**src/rtl/ws2812_driver_if.sv**
```systemverilog
`default_nettype none
// ============================================================================
// Module   : ws2812_driver_if
// Purpose  : Pixel valid/ready handshake between a pixel producer and the
//            WS2812 serialiser. The brightness signal exists only when
//            WS2812_BRIGHTNESS_EN is defined.
// Revision : 1.0 - initial release
// ============================================================================
interface ws2812_driver_if;
  logic [23:0] pix_data;
  logic        pix_valid;
  logic        pix_ready;
`ifdef WS2812_BRIGHTNESS_EN
  logic [7:0]  brightness;
`endif

  modport master (
    output pix_data,
    output pix_valid,
`ifdef WS2812_BRIGHTNESS_EN
    output brightness,
`endif
    input  pix_ready
  );

  modport slave (
    input  pix_data,
    input  pix_valid,
`ifdef WS2812_BRIGHTNESS_EN
    input  brightness,
`endif
    output pix_ready
  );
endinterface
`default_nettype wire

```
**src/rtl/ws2812_driver.sv**
```systemverilog
`default_nettype none
// ============================================================================
// Module   : ws2812_driver
// Purpose  : Serialises 24-bit GRB pixels onto the WS2812 data pin, counts
//            pixels per frame and emits the latch low period at frame end.
//            Optional WS2812_BRIGHTNESS_EN adds a global brightness scaler.
// Revision : 1.0 - initial release
// ============================================================================
module ws2812_driver #(
  parameter int NUM_LEDS = 1,
  parameter int T0H      = 11,
  parameter int T1H      = 22,
  parameter int T_BIT    = 34,
  parameter int T_RST    = 2160
) (
  input  wire            CLK,
  input  wire            RESET,
  ws2812_driver_if.slave pix,
  output logic           dout,
  output logic           busy,
  output logic           frame_done
);

  localparam int c_cnt_w = $clog2(T_RST + 1);
  localparam int c_pix_w = (NUM_LEDS > 1) ? $clog2(NUM_LEDS) : 1;

  localparam logic [c_cnt_w-1:0] c_t0h_ld   = c_cnt_w'(T0H - 1);
  localparam logic [c_cnt_w-1:0] c_t1h_ld   = c_cnt_w'(T1H - 1);
  localparam logic [c_cnt_w-1:0] c_t0l_ld   = c_cnt_w'(T_BIT - T0H - 1);
  localparam logic [c_cnt_w-1:0] c_t1l_ld   = c_cnt_w'(T_BIT - T1H - 1);
  localparam logic [c_cnt_w-1:0] c_rst_ld   = c_cnt_w'(T_RST - 1);
  localparam logic [c_pix_w-1:0] c_last_pix = c_pix_w'(NUM_LEDS - 1);

  typedef enum logic [1:0] {
    S_LATCH = 2'd0,
    S_IDLE  = 2'd1,
    S_HIGH  = 2'd2,
    S_LOW   = 2'd3
  } state_t;

  state_t             r_state,   w_state;
  logic [c_cnt_w-1:0] r_cnt,     w_cnt;
  logic [23:0]        r_shift,   w_shift;
  logic [4:0]         r_bit_idx, w_bit_idx;
  logic [c_pix_w-1:0] r_pix_cnt, w_pix_cnt;
  logic               r_boot,    w_boot;
  logic [23:0]        w_load;

`ifdef WS2812_BRIGHTNESS_EN
  // (c * (b + 1)) >> 8 : b = 255 is an exact pass-through, b = 0 blanks.
  function automatic logic [7:0] scale_chan(input logic [7:0] c, input logic [7:0] b);
    logic [15:0] w_prod;
    w_prod = {8'd0, c} * ({8'd0, b} + 16'd1);
    return w_prod[15:8];
  endfunction

  assign w_load = {scale_chan(pix.pix_data[23:16], pix.brightness),
                   scale_chan(pix.pix_data[15:8],  pix.brightness),
                   scale_chan(pix.pix_data[7:0],   pix.brightness)};
`else
  assign w_load = pix.pix_data;
`endif

  always_ff @(posedge CLK or posedge RESET) begin
    if (RESET) begin
      r_state   <= S_LATCH;
      r_cnt     <= c_rst_ld;
      r_shift   <= '0;
      r_bit_idx <= '0;
      r_pix_cnt <= '0;
      r_boot    <= 1'b1;
    end else begin
      r_state   <= w_state;
      r_cnt     <= w_cnt;
      r_shift   <= w_shift;
      r_bit_idx <= w_bit_idx;
      r_pix_cnt <= w_pix_cnt;
      r_boot    <= w_boot;
    end
  end

  always_comb begin
    w_state       = r_state;
    w_cnt         = (r_cnt != '0) ? r_cnt - 1'b1 : '0;
    w_shift       = r_shift;
    w_bit_idx     = r_bit_idx;
    w_pix_cnt     = r_pix_cnt;
    w_boot        = r_boot;
    dout          = 1'b0;
    busy          = 1'b1;
    frame_done    = 1'b0;
    pix.pix_ready = 1'b0;

    case (r_state)
      S_LATCH: begin
        if (r_cnt == '0) begin
          w_state    = S_IDLE;
          w_cnt      = c_rst_ld;
          // The latch that follows reset completes no frame.
          frame_done = ~r_boot;
          w_boot     = 1'b0;
        end
      end

      S_IDLE: begin
        busy          = 1'b0;
        pix.pix_ready = 1'b1;
        if (pix.pix_valid) begin
          w_state   = S_HIGH;
          w_shift   = w_load;
          w_bit_idx = 5'd23;
          w_cnt     = w_load[23] ? c_t1h_ld : c_t0h_ld;
        end else if (r_cnt == '0 && r_pix_cnt != '0) begin
          // Producer stalled long enough for the LEDs to latch on their own.
          w_pix_cnt  = '0;
          frame_done = 1'b1;
        end
      end

      S_HIGH: begin
        dout = 1'b1;
        if (r_cnt == '0) begin
          w_state = S_LOW;
          w_cnt   = r_shift[23] ? c_t1l_ld : c_t0l_ld;
        end
      end

      S_LOW: begin
        if (r_cnt == '0) begin
          if (r_bit_idx != 5'd0) begin
            w_state   = S_HIGH;
            w_shift   = {r_shift[22:0], 1'b0};
            w_bit_idx = r_bit_idx - 5'd1;
            w_cnt     = r_shift[22] ? c_t1h_ld : c_t0h_ld;
          end else if (r_pix_cnt == c_last_pix) begin
            w_state   = S_LATCH;
            w_pix_cnt = '0;
            w_cnt     = c_rst_ld;
          end else begin
            w_state   = S_IDLE;
            w_pix_cnt = r_pix_cnt + 1'b1;
            w_cnt     = c_rst_ld;
          end
        end
      end

      default: begin
        w_state = S_LATCH;
        w_cnt   = c_rst_ld;
      end
    endcase
  end

endmodule
`default_nettype wire

```
**src/flat_wrapper.sv**
```systemverilog
// flat-port wrapper written by rule: the top's interface ports become plain ports
module ws2812_driver_flat 
#(
  parameter int NUM_LEDS = 1,
  parameter int T0H      = 11,
  parameter int T1H      = 22,
  parameter int T_BIT    = 34,
  parameter int T_RST    = 2160
)
  (CLK, RESET, dout, busy, frame_done, pix_pix_data, pix_pix_valid, pix_pix_ready);
  ws2812_driver_if pix_i ();
  input  wire CLK;
  input  wire RESET;
  output logic dout;
  output logic busy;
  output logic frame_done;
  input wire logic [$bits(pix_i.pix_data)-1:0] pix_pix_data;
  input wire logic [$bits(pix_i.pix_valid)-1:0] pix_pix_valid;
  output wire logic [$bits(pix_i.pix_ready)-1:0] pix_pix_ready;
  assign pix_i.pix_data = pix_pix_data;
  assign pix_i.pix_valid = pix_pix_valid;
  assign pix_pix_ready = pix_i.pix_ready;
  ws2812_driver #(.NUM_LEDS(NUM_LEDS), .T0H(T0H), .T1H(T1H), .T_BIT(T_BIT), .T_RST(T_RST)) u_core (.CLK(CLK), .RESET(RESET), .pix(pix_i), .dout(dout), .busy(busy), .frame_done(frame_done));
endmodule
```
**config.mk**
```make
export PLATFORM = ihp-sg13g2
export DESIGN_NAME = ws2812_driver_flat
export DESIGN_NICKNAME = d
export VERILOG_FILES = /design/src/rtl/ws2812_driver_if.sv /design/src/rtl/ws2812_driver.sv /design/src/flat_wrapper.sv
export SDC_FILE = /design/constraint.sdc
export NUM_CORES = 1
export LEC_CHECK = 0
export ABC_CLOCK_PERIOD_IN_PS = 1400
export CELL_PAD_IN_SITES_DETAIL_PLACEMENT = 1
export CELL_PAD_IN_SITES_GLOBAL_PLACEMENT = 1
export CORE_ASPECT_RATIO = 1.4
export CORE_MARGIN = 25
export CORE_UTILIZATION = 45
export CTS_CLUSTER_SIZE = 8
export DETAILED_ROUTE_END_ITERATION = 6
export DONT_BUFFER_PORTS = 1
export PLACE_DENSITY_LB_ADDON = 0.1
export SYNTH_ARGS = -nofsm -noshare
export SYNTH_HDL_FRONTEND = slang
export SYNTH_SLANG_ARGS = --single-unit
```
**constraint.sdc**
```tcl
create_clock -name CLK -period 1.4 [get_ports CLK]
set_clock_uncertainty 0.15 [all_clocks]
set_input_delay 0.14 -clock CLK [delete_from_list [all_inputs] [get_ports CLK]]
set_output_delay 0.14 -clock CLK [all_outputs]
set_load 0.01 [all_outputs]
```
==> impl_metrics.toml <==
[run_status]
run_status = "finished, final reports clean"

[worst_setup_path]
arrival_ps = 1280
cp_max_fo = 8
r2r_slack_ps = 70
worstSetupStartpointType = "register"
critPathRequiredTime_ps = 1350
path_class = "register to register"
end_kind = "register"

[clock_network]
root_buffer = "buf_4"
clockBufferDepth = 2
cts_tree = "built"
cts_buffers = 9
insertion_delay_ps = 230
clkSlewWorstSetupHoldPaths_ps = 50
cts.sinks = 44
h-tree-depth = 3

[floorplan]
io_pins = 31
fp-row-count = 30
die-height_um = 168
start_util_pct = 47.0
die_w_um = 134
tap-cell-count = 0
die_area_um2 = 22500
core_um2 = 9470

[drt]
drtIter0Drc = 205
wirelength_mm = 10.2
drc = 0
route.antenna.remaining_nets = 0
post_drt_wl_per_cell_um = 28.0
num_vias = 2300
avgViaCountPerCell = 6.30
drt-pass1-iter-count = 4

[global_routing]
busiest_layer = "Metal2"
globalRoutemetal4Util_pct = 0
grt-ovfl-total = 0
use_metal2_pct = 18.3
grt_antenna_before_repair = 0
grt_pass1_wl_mm = 16.1
grt_use_total_pct = 6.38
grt_pass1_vias = 2417
grt_max_degree = 9
metal3_usage_pct = 8.28

[sta]
fin_crit_ps = 1330
fin_crit_sh_pct = 95.0
drv_slew = 0
max_freq_mhz = 752
setup_viol = 0
hold_viol = 0
drv_fanout = 0
rsz0062_at_grt = "yes"
slew_headroom_pct = 89.5
worst_pin_slew_ps = 262
holdWs_ps = 21.6

[final_layout]
fin_nets = 390
area_growth_pct = 23.0
drive_gt1_share_pct = 15.6
stdcell_count = 365
fillers = 633
final_common_cell = "nor2_1"
most-common-layout-cells = "nor2_1, buf_1, dfrbpq_1, inv_1, a221oi_1"
seqCellArea_um2 = 2170
multi_input_area_um2 = 1970
antenna_cells = 0

[synthesis]
syn_area_um2 = 4450
ys_warn_count = 1
synth_top_area_share_pct = 48.4
synth_top_cell_by_area = "dfrbpq_1"
yosysUniqueCellTypes = 34
synth_area_leaders = "dfrbpq_1, nor2_1, a221oi_1"
yosysSeqAreaShare_pct = 48.4
synth_ff_type = "dfrbpq_1"
ys_ff_latch = 44
syn_avg_cell_area_um2 = 16.0
syn_inst = 279
synth_nets = 306

[place]
post-place-cells = 317
gp_congestion = 0.463
dpl.hpwl_mm = 7.59
portBuffers = 0

[power_and_ir_drop]
p_per_area_nw_per_um2 = 535
p_leak_nw = 250
vdd_drop_max_mv = 3.02

[worst_hold_path]
hold_path.class = "primary input to asynchronous set/reset pin"

[job]
cap_violations = 0
-- what timing repair did --
item                                   in CTS  in global routing
gates resized for setup                     2                 22
endpoints found under the hold margin      28                  0
setup endpoints to repair                   8                 31
hold buffers                               25                  0
pin swaps                                   1                 16
setup buffers                               0                 10
-- stage by stage --
step	TNS (ps)	utilization, %	worst slack (ps)	total power [mW]	cell area [um2]
3_3_place_gp	0	49.9	16.3	2.29	4730
4_1_cts	0	56.0	0.451	2.88	5310
6_report	0	57.8	70.1	2.93	5480
3_5_place_dp	-10.7	49.9	-10.7	2.30	4730
5_1_grt	-341	57.8	-31.6	3.05	5480
2_1_floorplan	0	-	134	2.18	4450
-- kinds of logic (layout without fill, tap and decap cells) --
| kind of cell | count (synthesis) | in the layout | synth area share [%] |
|---|---|---|---|
| muxes | 4 | 4 | 1.67 |
| DFF | 44 | 44 | 48.4 |
| xor gates and xnor gates | 5 | 5 | 1.63 |
| buffers and inverters | 44 | 130 | 8.35 |
| and+or+nand+nor | 134 | 134 | 26.8 |
| AOI/OAI and AO/OA | 48 | 48 | 13.2 |
-- state kept, by name, indices dropped and copies added (netlist names) --
name	count
u_core.r_shift	24
u_core.r_cnt	12
u_core.r_state	2
u_core.r_boot	1
u_core.r_bit_idx	5
-- layer usage --
layer | up-vias | wire, um | part of all wire, %
Metal3 | 38 | 3630 | 36
Metal5 | - | 0 | 0
Metal4 | 0 | 305 | 3.0
Metal1 | 1180 | - | -
Metal2 | 1082 | 6270 | 61
-- final cells by class --
class / instances / area share [%]
Multi-Input combinational cell: 191 / 36.0
Clock inverter: 4 / 0.398
Sequential cell: 44 / 39.6
Inverter: 29 / 2.88
Clock buffer: 9 / 2.39
Timing Repair Buffer: 88 / 18.7
-- synthesized netlist by cell type (all sizes together), types with 4 or more instances --
cell type / n
nor2: 60
dfrbpq: 44
inv: 29
a221oi: 27
buf: 15
nand2: 14
nor3: 12
a21oi: 11
nor4: 10
o21ai: 9
nand3: 7
or2: 5
mux2: 4
nand2b: 4
nand3b: 4
nand4: 4
nor2b: 4
-- final timing paths --
| path | startpoint | end | cells after the start |
|---|---|---|---|
| worst min register to register | u_core.r_boot$_DFFE_PP1P_ | u_core.r_boot$_DFFE_PP1P_ | 1 |
| worst max-delay path | u_core.r_cnt[3]$_DFF_PP1_ | u_core.r_shift[16]$_DFFE_PP0P_ | 7 |
| worst min-delay path | RESET | u_core.r_shift[3]$_DFFE_PP0P_ | 1 |
| worst max register to register | u_core.r_cnt[3]$_DFF_PP1_ | u_core.r_shift[16]$_DFFE_PP0P_ | 7 |
| min in group CLK | pix_pix_valid | u_core.r_state[0]$_DFFE_PP0P_ | 4 |
| max in group asynchronous | RESET | u_core.r_shift[15]$_DFFE_PP0P_ | 3 |
-- power by group --
group | switching, mW | internal (mW)
clock network | 0.303 | 0.245
registers | 0.0924 | 1.80
logic | 0.235 | 0.250
total | 0.631 | 2.30
-- worst max-delay path, cell delays in order, from the launching register on --
cell and delay, ps:
dfrbpq_2 200, nand4_1 100, buf_2 120, nor4_2 190, and3_1 180, buf_8 100, buf_8 80, a221oi_1 70
(Power assumes the default switching activity.)
